<file path="src/rtl/vga_timing_out_pkg.sv">
// Raster constants, shared types and helpers for the 640x480@60 VGA output path.
// The renderer imports this package as well, so both sides use the same raster numbers.
package vga_timing_out_pkg;

  localparam int CNT_W = 10;
  localparam int RGB_W = 24;

  localparam int H_VISIBLE_DEF = 640;
  localparam int H_FRONT_DEF   = 16;
  localparam int H_SYNC_DEF    = 96;
  localparam int H_BACK_DEF    = 48;
  localparam int V_VISIBLE_DEF = 480;
  localparam int V_FRONT_DEF   = 10;
  localparam int V_SYNC_DEF    = 2;
  localparam int V_BACK_DEF    = 33;

  localparam int H_TOTAL_DEF = H_VISIBLE_DEF + H_FRONT_DEF + H_SYNC_DEF + H_BACK_DEF;
  localparam int V_TOTAL_DEF = V_VISIBLE_DEF + V_FRONT_DEF + V_SYNC_DEF + V_BACK_DEF;

  // Sync windows are inclusive: first and last pixel/line with sync asserted.
  localparam int H_SYNC_START_DEF = H_VISIBLE_DEF + H_FRONT_DEF;
  localparam int H_SYNC_END_DEF   = H_SYNC_START_DEF + H_SYNC_DEF - 1;
  localparam int V_SYNC_START_DEF = V_VISIBLE_DEF + V_FRONT_DEF;
  localparam int V_SYNC_END_DEF   = V_SYNC_START_DEF + V_SYNC_DEF - 1;

  typedef logic [CNT_W-1:0] cnt_t;

  typedef struct packed {
    logic [7:0] r;
    logic [7:0] g;
    logic [7:0] b;
  } rgb_t;

  function automatic logic in_window(cnt_t val, cnt_t lo, cnt_t hi);
    return (val >= lo) && (val <= hi);
  endfunction

endpackage

</file>
<file path="src/rtl/vga_timing_out_if.sv">
// Pixel request bus between the timing stage (master) and the upstream renderer (slave).
// The renderer answers req_x/req_y with rgb_in before the next pixel advance.
interface vga_timing_out_if;
  import vga_timing_out_pkg::*;

  cnt_t             req_x;
  cnt_t             req_y;
  logic             req_active;
  logic [RGB_W-1:0] rgb_in;
  logic             frame_start;
  logic             line_start;

  modport master (
    output req_x,
    output req_y,
    output req_active,
    output frame_start,
    output line_start,
    input  rgb_in
  );

  modport slave (
    input  req_x,
    input  req_y,
    input  req_active,
    input  frame_start,
    input  line_start,
    output rgb_in
  );

endinterface

</file>
<file path="src/rtl/vga_counter.sv">
// Pixel-enable divider plus horizontal/vertical raster counters.
// Produces registered single-cycle pulses on the edge where h (and v) wrap to zero.
module vga_counter
  import vga_timing_out_pkg::*;
#(
  parameter int H_TOTAL = H_TOTAL_DEF,
  parameter int V_TOTAL = V_TOTAL_DEF
) (
  input  logic clk,
  input  logic rst_n,
  output logic pix_tick,
  output cnt_t h_cnt,
  output cnt_t v_cnt,
  output logic line_start,
  output logic frame_start
);

  localparam cnt_t H_LAST = cnt_t'(H_TOTAL - 1);
  localparam cnt_t V_LAST = cnt_t'(V_TOTAL - 1);

  logic pix_tick_q, pix_tick_d;
  cnt_t h_cnt_q, h_cnt_d;
  cnt_t v_cnt_q, v_cnt_d;
  logic line_start_q, line_start_d;
  logic frame_start_q, frame_start_d;
  logic h_wrap, v_wrap;

  // Counters move only on edges where pix_tick was already high, i.e. every other edge.
  always_comb begin
    pix_tick_d    = ~pix_tick_q;
    h_cnt_d       = h_cnt_q;
    v_cnt_d       = v_cnt_q;
    h_wrap        = pix_tick_q && (h_cnt_q == H_LAST);
    v_wrap        = h_wrap && (v_cnt_q == V_LAST);
    line_start_d  = h_wrap;
    frame_start_d = v_wrap;
    if (pix_tick_q) begin
      h_cnt_d = h_wrap ? '0 : h_cnt_q + cnt_t'(1);
      if (h_wrap) begin
        v_cnt_d = v_wrap ? '0 : v_cnt_q + cnt_t'(1);
      end
    end
  end

  always_ff @(posedge clk or negedge rst_n) begin
    if (!rst_n) begin
      pix_tick_q    <= 1'b0;
      h_cnt_q       <= '0;
      v_cnt_q       <= '0;
      line_start_q  <= 1'b0;
      frame_start_q <= 1'b0;
    end else begin
      pix_tick_q    <= pix_tick_d;
      h_cnt_q       <= h_cnt_d;
      v_cnt_q       <= v_cnt_d;
      line_start_q  <= line_start_d;
      frame_start_q <= frame_start_d;
    end
  end

  assign pix_tick    = pix_tick_q;
  assign h_cnt       = h_cnt_q;
  assign v_cnt       = v_cnt_q;
  assign line_start  = line_start_q;
  assign frame_start = frame_start_q;

endmodule

</file>
<file path="src/rtl/vga_timing_out.sv">
// Final VGA stage: raster timing from CLOCK_50, pixel requests to the renderer and
// a pin-side register stage that keeps RGB, HS, VS and BLANK_N aligned for the DAC.
module vga_timing_out
  import vga_timing_out_pkg::*;
#(
  parameter int H_VISIBLE = H_VISIBLE_DEF,
  parameter int H_FRONT   = H_FRONT_DEF,
  parameter int H_SYNC    = H_SYNC_DEF,
  parameter int H_BACK    = H_BACK_DEF,
  parameter int V_VISIBLE = V_VISIBLE_DEF,
  parameter int V_FRONT   = V_FRONT_DEF,
  parameter int V_SYNC    = V_SYNC_DEF,
  parameter int V_BACK    = V_BACK_DEF
) (
  input  logic              CLOCK_50,
  input  logic              reset_n,
  vga_timing_out_if.master  pix_if,
  output logic              VGA_CLK,
  output logic              VGA_HS,
  output logic              VGA_VS,
  output logic              VGA_BLANK_N,
  output logic              VGA_SYNC_N,
  output logic [7:0]        VGA_R,
  output logic [7:0]        VGA_G,
  output logic [7:0]        VGA_B
);

  localparam int H_TOTAL = H_VISIBLE + H_FRONT + H_SYNC + H_BACK;
  localparam int V_TOTAL = V_VISIBLE + V_FRONT + V_SYNC + V_BACK;

  localparam cnt_t H_VIS_C        = cnt_t'(H_VISIBLE);
  localparam cnt_t V_VIS_C        = cnt_t'(V_VISIBLE);
  localparam cnt_t H_SYNC_START_C = cnt_t'(H_VISIBLE + H_FRONT);
  localparam cnt_t H_SYNC_END_C   = cnt_t'(H_VISIBLE + H_FRONT + H_SYNC - 1);
  localparam cnt_t V_SYNC_START_C = cnt_t'(V_VISIBLE + V_FRONT);
  localparam cnt_t V_SYNC_END_C   = cnt_t'(V_VISIBLE + V_FRONT + V_SYNC - 1);

  logic pix_tick;
  cnt_t h_cnt;
  cnt_t v_cnt;
  logic line_start;
  logic frame_start;
  logic active;

  logic vga_hs_q, vga_hs_d;
  logic vga_vs_q, vga_vs_d;
  logic blank_n_q, blank_n_d;
  rgb_t rgb_q, rgb_d;

  vga_counter #(
    .H_TOTAL (H_TOTAL),
    .V_TOTAL (V_TOTAL)
  ) u_counter (
    .clk         (CLOCK_50),
    .rst_n       (reset_n),
    .pix_tick    (pix_tick),
    .h_cnt       (h_cnt),
    .v_cnt       (v_cnt),
    .line_start  (line_start),
    .frame_start (frame_start)
  );

  assign active = (h_cnt < H_VIS_C) && (v_cnt < V_VIS_C);

  assign pix_if.req_x       = h_cnt;
  assign pix_if.req_y       = v_cnt;
  assign pix_if.req_active  = active;
  assign pix_if.line_start  = line_start;
  assign pix_if.frame_start = frame_start;

  // The pin stage captures the position being left on each pixel advance, so the colour
  // returned for a request appears exactly one pixel later together with its sync/blank.
  always_comb begin
    vga_hs_d  = vga_hs_q;
    vga_vs_d  = vga_vs_q;
    blank_n_d = blank_n_q;
    rgb_d     = rgb_q;
    if (pix_tick) begin
      blank_n_d = active;
      rgb_d     = active ? rgb_t'(pix_if.rgb_in) : '0;
      vga_hs_d  = ~in_window(h_cnt, H_SYNC_START_C, H_SYNC_END_C);
      vga_vs_d  = ~in_window(v_cnt, V_SYNC_START_C, V_SYNC_END_C);
    end
  end

  always_ff @(posedge CLOCK_50 or negedge reset_n) begin
    if (!reset_n) begin
      vga_hs_q  <= 1'b1;
      vga_vs_q  <= 1'b1;
      blank_n_q <= 1'b0;
      rgb_q     <= '0;
    end else begin
      vga_hs_q  <= vga_hs_d;
      vga_vs_q  <= vga_vs_d;
      blank_n_q <= blank_n_d;
      rgb_q     <= rgb_d;
    end
  end

  // DAC samples on the rising VGA_CLK edge, midway through each two-cycle pixel.
  assign VGA_CLK     = pix_tick;
  assign VGA_HS      = vga_hs_q;
  assign VGA_VS      = vga_vs_q;
  assign VGA_BLANK_N = blank_n_q;
  assign VGA_SYNC_N  = 1'b0;
  assign VGA_R       = rgb_q.r;
  assign VGA_G       = rgb_q.g;
  assign VGA_B       = rgb_q.b;

endmodule

</file>
<file path="src/flat_wrapper.sv">
// flat-port wrapper written by rule: the top's interface ports become plain ports
module vga_timing_out_flat import vga_timing_out_pkg::*;
#(
  parameter int H_VISIBLE = H_VISIBLE_DEF,
  parameter int H_FRONT   = H_FRONT_DEF,
  parameter int H_SYNC    = H_SYNC_DEF,
  parameter int H_BACK    = H_BACK_DEF,
  parameter int V_VISIBLE = V_VISIBLE_DEF,
  parameter int V_FRONT   = V_FRONT_DEF,
  parameter int V_SYNC    = V_SYNC_DEF,
  parameter int V_BACK    = V_BACK_DEF
)
  (CLOCK_50, reset_n, VGA_CLK, VGA_HS, VGA_VS, VGA_BLANK_N, VGA_SYNC_N, VGA_R, VGA_G, VGA_B, pix_if_req_x, pix_if_req_y, pix_if_req_active, pix_if_frame_start, pix_if_line_start, pix_if_rgb_in);
  vga_timing_out_if pix_if_i ();
  input  logic CLOCK_50;
  input  logic reset_n;
  output logic VGA_CLK;
  output logic VGA_HS;
  output logic VGA_VS;
  output logic VGA_BLANK_N;
  output logic VGA_SYNC_N;
  output logic [7:0] VGA_R;
  output logic [7:0] VGA_G;
  output logic [7:0] VGA_B;
  output wire logic [$bits(pix_if_i.req_x)-1:0] pix_if_req_x;
  output wire logic [$bits(pix_if_i.req_y)-1:0] pix_if_req_y;
  output wire logic [$bits(pix_if_i.req_active)-1:0] pix_if_req_active;
  output wire logic [$bits(pix_if_i.frame_start)-1:0] pix_if_frame_start;
  output wire logic [$bits(pix_if_i.line_start)-1:0] pix_if_line_start;
  input wire logic [$bits(pix_if_i.rgb_in)-1:0] pix_if_rgb_in;
  assign pix_if_req_x = pix_if_i.req_x;
  assign pix_if_req_y = pix_if_i.req_y;
  assign pix_if_req_active = pix_if_i.req_active;
  assign pix_if_frame_start = pix_if_i.frame_start;
  assign pix_if_line_start = pix_if_i.line_start;
  assign pix_if_i.rgb_in = pix_if_rgb_in;
  vga_timing_out #(.H_VISIBLE(H_VISIBLE), .H_FRONT(H_FRONT), .H_SYNC(H_SYNC), .H_BACK(H_BACK), .V_VISIBLE(V_VISIBLE), .V_FRONT(V_FRONT), .V_SYNC(V_SYNC), .V_BACK(V_BACK)) u_core (.CLOCK_50(CLOCK_50), .reset_n(reset_n), .pix_if(pix_if_i), .VGA_CLK(VGA_CLK), .VGA_HS(VGA_HS), .VGA_VS(VGA_VS), .VGA_BLANK_N(VGA_BLANK_N), .VGA_SYNC_N(VGA_SYNC_N), .VGA_R(VGA_R), .VGA_G(VGA_G), .VGA_B(VGA_B));
endmodule
</file>
<file path="config.mk">
export PLATFORM = ihp-sg13g2
export DESIGN_NAME = vga_timing_out_flat
export DESIGN_NICKNAME = d
export VERILOG_FILES = /design/src/rtl/vga_timing_out_pkg.sv /design/src/rtl/vga_timing_out_if.sv /design/src/rtl/vga_counter.sv /design/src/rtl/vga_timing_out.sv /design/src/flat_wrapper.sv
export SDC_FILE = /design/constraint.sdc
export NUM_CORES = 1
export LEC_CHECK = 0
export BUFFER_PORTS_ARGS = -buffer_cell sg13g2_buf_4
export CORE_AREA = 22 22 110 113
export CTS_CLUSTER_DIAMETER = 30
export DETAILED_ROUTE_END_ITERATION = 8
export DIE_AREA = 0 0 132 135
export PLACE_DENSITY = 0.83
export SYNTH_ARGS = -nofsm -noshare
export SYNTH_HDL_FRONTEND = slang
export SYNTH_SLANG_ARGS = --single-unit
</file>
<file path="constraint.sdc">
create_clock -name CLOCK_50 -period 2.17 [get_ports CLOCK_50]
set_input_delay 0.3255 -clock CLOCK_50 [delete_from_list [all_inputs] [get_ports CLOCK_50]]
set_output_delay 0.3255 -clock CLOCK_50 [all_outputs]
set_load 0.02 [all_outputs]
</file>
==> results of run 1 <==
[critical path: cells and delay by family (launching register included)]
kind | cells | cell delay (ns)
compound gates | 1 | 0.10
buf+inv | 3 | 0.27
flops | 1 | 0.25
simple gates | 1 | 0.23
[sequential cells by signal, summed over array words and instances, names as in the netlist]
| name | count |
|---|---|
| u_core.VGA_R | 8 |
| u_core.u_counter.v_cnt | 10 |
| u_core.u_counter.h_cnt | 10 |
| u_core.VGA_G | 8 |
| u_core.VGA_VS | 1 |
| u_core.VGA_B | 8 |
| u_core.VGA_HS | 1 |
| u_core.u_counter.line_start | 1 |
| u_core.u_counter.frame_start | 1 |
| u_core.VGA_BLANK_N | 1 |
| u_core.u_counter.pix_tick | 1 |
[metal layers]
| metal | GRT usage | share of wire | vias up |
|---|---|---|---|
| Metal1 | - | - | 1021 |
| Metal4 | 0.000807 | 0.023 | 0 |
| Metal3 | 0.110 | 0.46 | 46 |
| Metal5 | 0 | 0 | - |
| Metal2 | 0.181 | 0.52 | 875 |
[power by group through the flow]
stage	registers (uW)	logic [uW]	clock network [uW]
after detailed placement	1260	92.2	0
after floorplan	1270	11.3	0
after CTS	1250	92.7	365
after global placement	1260	90.9	0
after global routing	1250	97.8	396
final	1250	91.0	358
[placed cells by master, fill, tap and decap left out]
| cell | synthesis | layout |
|---|---|---|
| nor3_2 | 1 | 1 |
| nand4_1 | 8 | 8 |
| or3_1 | 3 | 3 |
| a221oi_1 | 1 | 1 |
| buf_2 | 1 | 1 |
| mux2_1 | 1 | 1 |
| tielo | 1 | 1 |
| or4_1 | 1 | 1 |
| and4_1 | 5 | 5 |
| dfrbpq_1 | 50 | 50 |
| nor2_1 | 5 | 5 |
| nand2_2 | 1 | 1 |
| nand3_1 | 9 | 9 |
| a21oi_1 | 8 | 8 |
| nor2_2 | 1 | 1 |
| and2_1 | 5 | 5 |
| xnor2_1 | 11 | 11 |
| buf_1 | 9 | 18 |
| nand2_1 | 57 | 57 |
| inv_1 | 8 | 14 |
| o21ai_1 | 31 | 31 |
| nor2b_1 | 2 | 2 |
| xor2_1 | 2 | 2 |
| nor4_1 | 3 | 3 |
| nor3_1 | 3 | 3 |
| nand2b_1 | 1 | 1 |
| or2_1 | 1 | 1 |
| and3_1 | 1 | 1 |
| buf_4 | 0 | 85 |
[kinds of logic (layout without fill, tap and decap cells)]
logic type / count (synthesis) / count (layout) / share of synthesized area
XOR/XNOR: 13 / 13 / 0.0457
other: 1 / 1 / 0.00176
AND/OR/NAND/NOR: 107 / 107 / 0.227
buffers and inverters: 20 / 118 / 0.0399
flip-flops: 50 / 50 / 0.593
multiplexers: 1 / 1 / 0.00439
AO/OA/AOI/OAI: 40 / 40 / 0.0891
[cell usage after synthesis, drive strengths merged, types with 2 or more instances]
cell,count
and4,5
and2,5
nor4,3
a21oi,8
xor2,2
buf,12
nand4,8
or3,3
nor2,6
nand2,58
nor2b,2
o21ai,31
inv,8
nor3,4
nand3,9
dfrbpq,50
xnor2,11
[worst paths after layout]
path                                             end  slack, ns  depth (start not counted)                 startpoint
max in group asynchronous            u_core.VGA_B[7]       1.24                          4                    reset_n
setup / recovery                   pix_if_req_active       0.77                          5  u_core.u_counter.h_cnt[7]
min in group asynchronous  u_core.u_counter.h_cnt[5]       0.30                          1                    reset_n
hold reg to reg                        u_core.VGA_HS       0.29                          2              u_core.VGA_HS
setup reg to reg                     u_core.VGA_R[6]       0.89                          6  u_core.u_counter.h_cnt[7]
hold / removal                       u_core.VGA_R[1]       0.25                          3          pix_if_rgb_in[17]
[final cells by class]
type	instances	area, um2
Tie cell	1	7.26
Sequential cell	50	2450
Inverter	8	43.5
Timing Repair Buffer	95	1240
Clock buffer	9	131
Fill cell	353	2220
Multi-Input combinational cell	161	1510
Clock inverter	6	32.7
[stage by stage]
step / hold slack [ns] / instances / total power (uW) / setup slack, ns / utilization
after floorplan: 0.263 / 232 / 1280 / 0.899 / -
after global placement: 0.281 / 315 / 1350 / 0.937 / 0.688
after detailed placement: 0.285 / 315 / 1350 / 0.892 / 0.688
after CTS: 0.242 / 330 / 1700 / 0.753 / 0.709
after global routing: 0.237 / 330 / 1740 / 0.659 / 0.709
final: 0.252 / 330 / 1700 / 0.771 / 0.709
==> reports/summary.txt, run 1 <==
Outcome -> finished clean
Cell Pwr Density -> 313 nW/um2
Gr ovfl total -> 0
Worst skew pair latency -> 0.24 ns
Fin crit share -> 0.645
Yosys warns -> 1
Worst EP required -> 1.84 ns
WL/cell -> 26.6 um
Critical Path Start Type -> flop
Post-route design area -> 5420 um2
Setup violators final -> 0
Nets -> 352
Unrepaired setup endpoints after global routing -> no
DRT Pass-1 Iters -> 4
Max_slew headroom -> 0.877
Tap cell count -> 0
Slowest-stage cell, CP -> dfrbpq_1
H-tree depth -> 3
Initial Utilization -> 0.541
Worst setup EP type -> primary output
Synth area leader -> dfrbpq_1
Critical path class -> flop to primary output
TritonCTS Buffers -> 9
TritonCTS clock tree -> done
All-layer global routing usage -> 0.0703
Largest net degree at the start of global routing -> 9
Synthesized area -> 4130 um2
Clk Tree Root Cell -> buf_4
Synth area leaders -> dfrbpq_1, nand2_1, o21ai_1
VDD IR max -> 1.96 mV
Total negative slack -> 0 ns
Worst path most repeated cell -> inv_1
P_sw -> 247 uW
Post-DRT Antenna Nets -> 0
Die ar. -> 17,800 um2
Clk_skew -> 0.00259 ns
CP peak stage delay -> 0.25 ns
Post-place instance area -> 5250 um2
Via count -> 1,942
Die height -> 135 um
First-pass GRT wire length -> 13.7 mm
Max Slew Vio Count -> 0
Metal4 WL -> 202 um
Post-CTS setup buffers -> 0
Antenna Cells -> 0
Yosys top cell area share -> 0.593
# port buffers -> 76
Bufs on Longest Clock Path -> 2
Register bit total from synthesis -> 50
Initial antenna violation count -> 0
Crit path max fanout -> 8
Fmax -> 0.715 GHz
Logic pwr share -> 0.054
DP Wirelength -> 7.01 mm
Leakage -> 0.180 uW
Post-CTS sizing -> 0
Clk sinks -> 50
WL Metal2 -> 4.53 mm
Max_cap viols -> 0
Sequential area share after synthesis -> 0.593
Cells after Synth -> 232
Sw Ratio -> 0.146
CP Cell Sequence -> inv_1, a21oi_1, or3_1, inv_1, buf_4
Min-delay worst type -> primary input to flop
Core ar. -> 7640 um2
Clock power share -> 0.211
WP data arrival -> 1.07 ns
DIE WIDTH -> 132 um
Row count -> 23
Drt drc -> 0
Fin crit period -> 1.40 ns
Pins over their fanout limit -> 0
Routed wl Metal3 -> 4.06 mm
CTS Hold Bufs -> 0
Seq pwr share -> 0.735
GP Congestion -> 0.562
Syn avg cell area -> 17.8 um2
Main synth FF type -> dfrbpq_1
Layout cell share with drive strength beyond 1 -> 0.270
Slew of the pin with the lowest slew margin -> 0.309 ns
Final Hold Viols -> 0
Via/cell ratio -> 5.88
# IOs -> 78
CTS clock-pin slew for the worst setup and hold paths -> 0.05 ns
Cell variety after synth -> 29
P&R area growth vs syn -> 31.1%
DRT iter0 DRCs -> 158
Internal power -> 1450 uW
Final wirelength -> 8.79 mm
Mapped Nets -> 258
Number of global-route vias before repair -> 2,028
No activity file was read; power rests on OpenSTA's default activity.
==> run 2, diff against run 1 <==
--- a/config.mk
+++ b/config.mk
@@ -6,11 +6,11 @@
 export NUM_CORES = 1
 export LEC_CHECK = 0
 export BUFFER_PORTS_ARGS = -buffer_cell sg13g2_buf_4
-export CORE_AREA = 22 22 110 113
+export CORE_AREA = 22 22 118 121
 export CTS_CLUSTER_DIAMETER = 30
 export DETAILED_ROUTE_END_ITERATION = 8
-export DIE_AREA = 0 0 132 135
-export PLACE_DENSITY = 0.83
+export DIE_AREA = 0 0 140 143
+export PLACE_DENSITY = 0.74
 export SYNTH_ARGS = -nofsm -noshare
 export SYNTH_HDL_FRONTEND = slang
 export SYNTH_SLANG_ARGS = --single-unit
==> constraint.sdc (replaced) <==
create_clock -name CLOCK_50 -period 1.1 [get_ports CLOCK_50]
set_input_delay 0.165 -clock CLOCK_50 [delete_from_list [all_inputs] [get_ports CLOCK_50]]
set_output_delay 0.165 -clock CLOCK_50 [all_outputs]
set_load 0.02 [all_outputs]
==> run 2 against run 1 <==
Largest power group unchanged. Non-clock buffer count increased by 33. Register-to-register slack got worse by 0.82 ns. Flip-flop and latch count is the same. Sequential share of layout area fell by 2.0 points. Largest cell class unchanged. Wire length up 5.1%.
==> reports/summary.txt, run 2 (same netlist as run 1, synthesis figures left out) <==
Tap cell count -> 0 (unchanged)
Initial Utilization -> 0.440 (-0.101)
WL/cell -> 25.5 um (-4.4%)
GP Congestion -> 0.587 (+4.4%)
Bufs on Longest Clock Path -> 2 (unchanged)
Clock power share -> 0.214 (+0.003)
# port buffers -> 76 (unchanged)
Post-Place Worst Slack -> 0.0429 ns (-0.850 ns)
Final worst slack -> 0.0590 ns (-0.712 ns)
Initial antenna violation count -> 0 (unchanged)
P&R area growth vs syn -> 37.9%
DRT Pass-1 Iters -> 4 (unchanged)
Cell Pwr Density -> 590 nW/um2 (+89%)
Setup violators final -> 0 (unchanged)
Critical Path Start Type -> flop
Pins over their fanout limit -> 0 (unchanged)
Layout cell share with drive strength beyond 1 -> 0.298 (+0.0278)
Logic pwr share -> 0.055 (about the same)
CP peak stage delay -> 0.20 ns (-0.05 ns)
Slew of the pin with the lowest slew margin -> 0.246 ns (-0.0629 ns)
Via count -> 2,036 (+4.8%)
Fin crit period -> 1.04 ns
Outcome -> finished clean
Seq pwr share -> 0.731 (-0.004)
Clk_skew -> 0.00745 ns (+0.00485 ns)
Fin crit share -> 0.946
Worst setup EP type -> primary output
Max_slew headroom -> 0.902 (+0.0251)
Clk Tree Root Cell -> buf_4
Worst R2R Setup Slack -> 0.07 ns (-0.82 ns)
Die ar. -> 20,000 um2 (+12%)
Min-delay worst type -> primary input to flop
CP Cell Sequence -> inv_2, a21oi_2, or3_2, inv_1, buf_4
Clk sinks -> 50 (unchanged)
Row count -> 26 (+13%)
Die height -> 143 um (+5.9%)
DIE WIDTH -> 140 um (+6.1%)
TritonCTS Buffers -> 9 (unchanged)
Most common cell after layout, fill and taps aside -> buf_4
Most frequent cells in the layout -> buf_4, nand2_1, buf_1
Final wirelength -> 9.24 mm (+5.1%)
Via/cell ratio -> 5.61 (-4.7%)
Post-DRT Antenna Nets -> 0 (unchanged)
Drt drc -> 0 (unchanged)
Sw Ratio -> 0.149 (+0.00356)
Total negative slack -> 0 ns (unchanged)
Core ar. -> 9390 um2 (+23%)
First-pass GRT wire length -> 14.0 mm (+2.6%)
Nets -> 385 (+9.4%)
Gr ovfl total -> 0 (unchanged)
Largest net degree at the start of global routing -> 9 (unchanged)
Internal power -> 2860 uW (+98%)
Antenna Cells -> 0 (unchanged)
Max_cap viols -> 0 (unchanged)
# IOs -> 78 (unchanged)
Crit path buffers/inverters -> 3 (unchanged)
Slowest-stage cell, CP -> dfrbpq_2
CP delay by family, top -> flip-flops
All-layer global routing usage -> 0.0643 (-0.00600)
Fmax -> 0.961 GHz
DP Wirelength -> 7.42 mm (+5.8%)
WP data arrival -> 0.88 ns (-0.19 ns)
TritonCTS clock tree -> done
Crit path max fanout -> 3 (-5)
Worst EP required -> 0.94 ns (-0.90 ns)
Leakage -> 0.270 uW (+50%)
Worst skew pair latency -> 0.23 ns (about the same)
VDD IR max -> 5.10 mV (+160%)
Critical path class -> flop to primary output
Number of global-route vias before repair -> 2,154 (+6.2%)
CTS clock-pin slew for the worst setup and hold paths -> 0.05 ns (about the same)
Max Slew Vio Count -> 0 (unchanged)
H-tree depth -> 3 (unchanged)
Final Hold Viols -> 0 (unchanged)
P_sw -> 503 uW (+100%)
DRT iter0 DRCs -> 56 (-65%)
==> run 2: path summary, 6_finish.rpt <==
path,from,end,cells after the start
setup / recovery,u_core.u_counter.h_cnt[7],pix_if_req_active,5
hold / removal,pix_if_rgb_in[21],u_core.VGA_R[5],3
setup reg to reg,u_core.u_counter.h_cnt[0],u_core.u_counter.h_cnt[8],5
hold reg to reg,u_core.VGA_R[3],u_core.VGA_R[3],2
max in group asynchronous,reset_n,u_core.VGA_B[1],3
min in group asynchronous,reset_n,u_core.u_counter.h_cnt[7],1
==> run 2: area by class of cell <==
class	count	area [um2]
tie	1	7.26
fill	499	3690
multi-input combinational	161	1520
clock buffer	9	131
inverter	8	47.2
sequential	50	2460
clock inverter	6	32.7
timing repair buffer	128	1500
==> run 2: power by group through the flow <==
stage          clock (uW)  combinational, uW  sequential, uW
2_1_floorplan           0               22.2            2510
3_3_place_gp            0                184            2490
3_5_place_dp            0                187            2490
4_1_cts               743                188            2460
5_1_grt               802                198            2460
6_report              722                184            2460
==> run 2: layer usage <==
layer | up-vias | global-route usage | wire length, um
Metal4 | 2 | 0 | 78
Metal3 | 22 | 0.102 | 4260
Metal2 | 931 | 0.163 | 4890
Metal5 | - | 0 | 15
Metal1 | 1081 | - | -
==> run 2: worst reg2reg max path, stage delays in order (launching register included) <==
cell      delay (ns)
dfrbpq_1        0.21
and4_1          0.20
buf_2           0.12
nand2_2         0.10
or2_1           0.15
a221oi_1        0.12
==> run 2: per-stage QoR <==
stage | hold WS (ns) | std cells | power (uW) | util | cell area (um2)
global placement | 0.274 | 340 | 2670 | 0.580 | 5450
detailed placement | 0.280 | 340 | 2680 | 0.580 | 5450
floorplan | 0.262 | 232 | 2540 | - | 4140
CTS | 0.0860 | 356 | 3390 | 0.600 | 5630
global route | 0.0724 | 363 | 3460 | 0.607 | 5700
finish | 0.0935 | 363 | 3370 | 0.607 | 5700
==> run 2: what timing repair did <==
item / 4_1_cts / 5_1_grt
setup buffers: 1 / 7
hold buffers: 0 / 0
resized for setup: 5 / 8
endpoints found under the setup margin: 1 / 17
pin swaps: 1 / 2
==> run 3, diff against run 2 <==
--- a/config.mk
+++ b/config.mk
@@ -10,7 +10,7 @@
 export CTS_CLUSTER_DIAMETER = 30
 export DETAILED_ROUTE_END_ITERATION = 8
 export DIE_AREA = 0 0 140 143
-export PLACE_DENSITY = 0.74
+export PLACE_DENSITY = 0.76
 export SYNTH_ARGS = -nofsm -noshare
 export SYNTH_HDL_FRONTEND = slang
 export SYNTH_SLANG_ARGS = --single-unit
==> run 3 against run 2 <==
Via count increased by 1.1%. Global-route usage grew 0.26 points. Utilization is 0.35 points higher. Non-clock buffer count is the same. Sequential power barely moved. Critical path depth unchanged. Combinational power about the same. Flip-flop and latch count did not move. Design area rose by 0.57%.
==> reports/summary.txt, run 3 (same netlist as run 1, synthesis figures left out) <==
Outcome -> finished clean
H-tree depth -> 3 (unchanged)
Footprint of the multi-input gates -> 1530 um2 (+0.48%)
CTS clock-pin slew for the worst setup and hold paths -> 0.05 ns (about the same)
WP data arrival -> 1.15 ns (+0.27 ns)
Drt drc -> 0 (unchanged)
Hold Path Cell Cnt -> 3 (unchanged)
CP Cell Sequence -> buf_1, nand4_1, nor3_2, mux2_1, nor2_1
Unrepaired setup endpoints after global routing -> no
TritonCTS Buffers -> 9 (unchanged)
Critical R2R Launch -> u_core.u_counter.h_cnt[0]
# port buffers -> 76 (unchanged)
Final worst slack -> 0.0618 ns (+0.00273 ns)
Fmax -> 0.963 GHz (+0.26%)
Nets -> 385 (unchanged)
Cell Pwr Density -> 589 nW/um2 (-0.25%)
Worst EP required -> 1.21 ns (+0.27 ns)
Fin crit period -> 1.04 ns (-0.00273 ns)
Min-delay worst type -> primary input to flop
# IOs -> 78 (unchanged)
Seq pwr share -> 0.729 (-0.002)
P_sw -> 504 uW (+0.22%)
Clk Tree Root Cell -> buf_4
Most frequent cells in the layout -> buf_4, nand2_1, buf_1
Fin crit share -> 0.944 (-0.00248)
Core ar. -> 9390 um2 (unchanged)
DRT iter0 DRCs -> 69 (+23%)
Logic pwr share -> 0.054 (about the same)
Leakage -> 0.270 uW (+0.22%)
Internal power -> 2870 uW (+0.34%)
Most common cell after layout, fill and taps aside -> buf_4
WL/cell -> 26.3 um (+3.3%)
Slowest-stage cell, CP -> dfrbpq_1
CP peak stage delay -> 0.20 ns (about the same)
Post-place instance area -> 5450 um2 (+0.10%)
Antenna Cells -> 0 (unchanged)
Post-Place Worst Slack -> -0.0226 ns (-0.0655 ns)
Post-route design area -> 5730 um2 (+0.57%)
TritonCTS clock tree -> done
First-pass GRT wire length -> 14.7 mm (+4.6%)
Tap cell count -> 0 (unchanged)
Clk sinks -> 50 (unchanged)
Initial Utilization -> 0.440 (unchanged)
Slew of the pin with the lowest slew margin -> 0.221 ns (-0.0249 ns)
Row count -> 26 (unchanged)
All-layer global routing usage -> 0.0669 (+0.00262)
DP Wirelength -> 7.63 mm (+2.9%)
Final wirelength -> 9.58 mm (+3.6%)
Worst setup EP type -> flop
Clk_skew -> 0.00292 ns (-0.00453 ns)
Worst skew pair latency -> 0.24 ns (about the same)
DIE WIDTH -> 140 um (unchanged)
Largest net degree at the start of global routing -> 9 (unchanged)
Reg2reg end -> u_core.u_counter.h_cnt[9]
Die ar. -> 20,000 um2 (unchanged)
P&R area growth vs syn -> 38.7%
Initial antenna violation count -> 0 (unchanged)
Hold Startpoint -> pix_if_rgb_in[6]
GP Congestion -> 0.584 (-0.56%)
Final Hold Viols -> 0 (unchanged)
Crit path max fanout -> 3 (unchanged)
Setup violators final -> 0 (unchanged)
Via count -> 2,058 (+1.1%)
Die height -> 143 um (unchanged)
Pins over their fanout limit -> 0 (unchanged)
Post-DRT Antenna Nets -> 0 (unchanged)
Layout cell share with drive strength beyond 1 -> 0.305 (+0.00742)
Max Slew Vio Count -> 0 (unchanged)
Gr ovfl total -> 0 (unchanged)
Critical Path Start Type -> flop
Bufs on Longest Clock Path -> 2 (unchanged)
Max_cap viols -> 0 (unchanged)
Worst R2R Setup Slack -> 0.06 ns (about the same)
Max_slew headroom -> 0.912 (+0.00992)
Fillcell total -> 494 (-1.0%)
Register-to-Register Path Depth -> 5 (unchanged)
Min-Delay Endpoint -> u_core.VGA_B[6]
Critical path class -> flop to flop
Via/cell ratio -> 5.65 (+0.80%)
VDD IR max -> 5.55 mV (+8.9%)
Sw Ratio -> 0.149 (-0.000154)
DRT Pass-1 Iters -> 4 (unchanged)
Flip-flop and latch area -> 2460 um2 (unchanged)
Number of global-route vias before repair -> 2,161 (+0.32%)
Clock power share -> 0.217 (+0.003)
[run 3: what timing repair did]
action / CTS / global route
setup buffers: 1 / 5
endpoints found under the setup margin: 5 / 24
resized for setup: 4 / 13
hold buffers: 0 / 0
pin swaps: 2 / 3
[run 3: worst max path at each step]
| stage | from | to | slack, ns | cells after the start |
|---|---|---|---|---|
| 6_report | u_core.u_counter.h_cnt[0] | u_core.u_counter.h_cnt[9] | 0.06 | 5 |
| 5_1_grt | u_core.u_counter.pix_tick | u_core.u_counter.v_cnt[8] | 0.0005 | 4 |
| 4_1_cts | u_core.u_counter.h_cnt[6] | u_core.u_counter.v_cnt[9] | 0.001 | 4 |
| 3_5_place_dp | u_core.u_counter.h_cnt[6] | u_core.u_counter.v_cnt[9] | -0.02 | 4 |
| 3_3_place_gp | u_core.u_counter.h_cnt[6] | u_core.u_counter.v_cnt[9] | 0.03 | 4 |
| 2_1_floorplan | u_core.u_counter.pix_tick | u_core.u_counter.v_cnt[8] | 0.0006 | 6 |
[run 3: metrics by stage]
stage / std cells / setup TNS, ns / utilization / total power [uW] / hold slack, ns
final: 364 / 0 / 0.611 / 3380 / 0.0919
after global routing: 364 / 0 / 0.611 / 3460 / 0.0766
after CTS: 359 / 0 / 0.602 / 3390 / 0.0856
after detailed placement: 342 / -0.0226 / 0.581 / 2680 / 0.280
after global placement: 342 / 0 / 0.581 / 2670 / 0.278
after floorplan: 232 / 0 / - / 2540 / 0.262
[run 3: final cells by class]
| type | instances | area share |
|---|---|---|
| tie | 1 | 0.00127 |
| clock buffer | 10 | 0.0241 |
| timing repair buffer | 128 | 0.264 |
| sequential | 50 | 0.429 |
| clock inverter | 6 | 0.00570 |
| inverter | 8 | 0.00886 |
| multi-input combinational | 161 | 0.266 |
[run 3: layer usage]
layer	vias up	share of wire	routed length, um	GRT usage
Metal5	-	0	0	0
Metal1	1090	-	-	-
Metal3	24	0.47	4460	0.106
Metal2	944	0.53	5050	0.171
Metal4	0	0.0067	64	0
[run 3: worst max-delay path, delay by kind of cell, from the launching register on]
kind / cells / cell delay, ns
AND/OR/NAND/NOR: 3 / 0.44
buffers and inverters: 1 / 0.09
multiplexers: 1 / 0.19
flip-flops: 1 / 0.20
[run 3: power by group through the flow]
stage               clock network, uW  registers, uW  logic, uW
floorplan                           0           2510       22.2
global placement                    0           2490        182
detailed placement                  0           2490        185
CTS                               744           2460        185
global route                      806           2460        198
finish                            733           2460        182
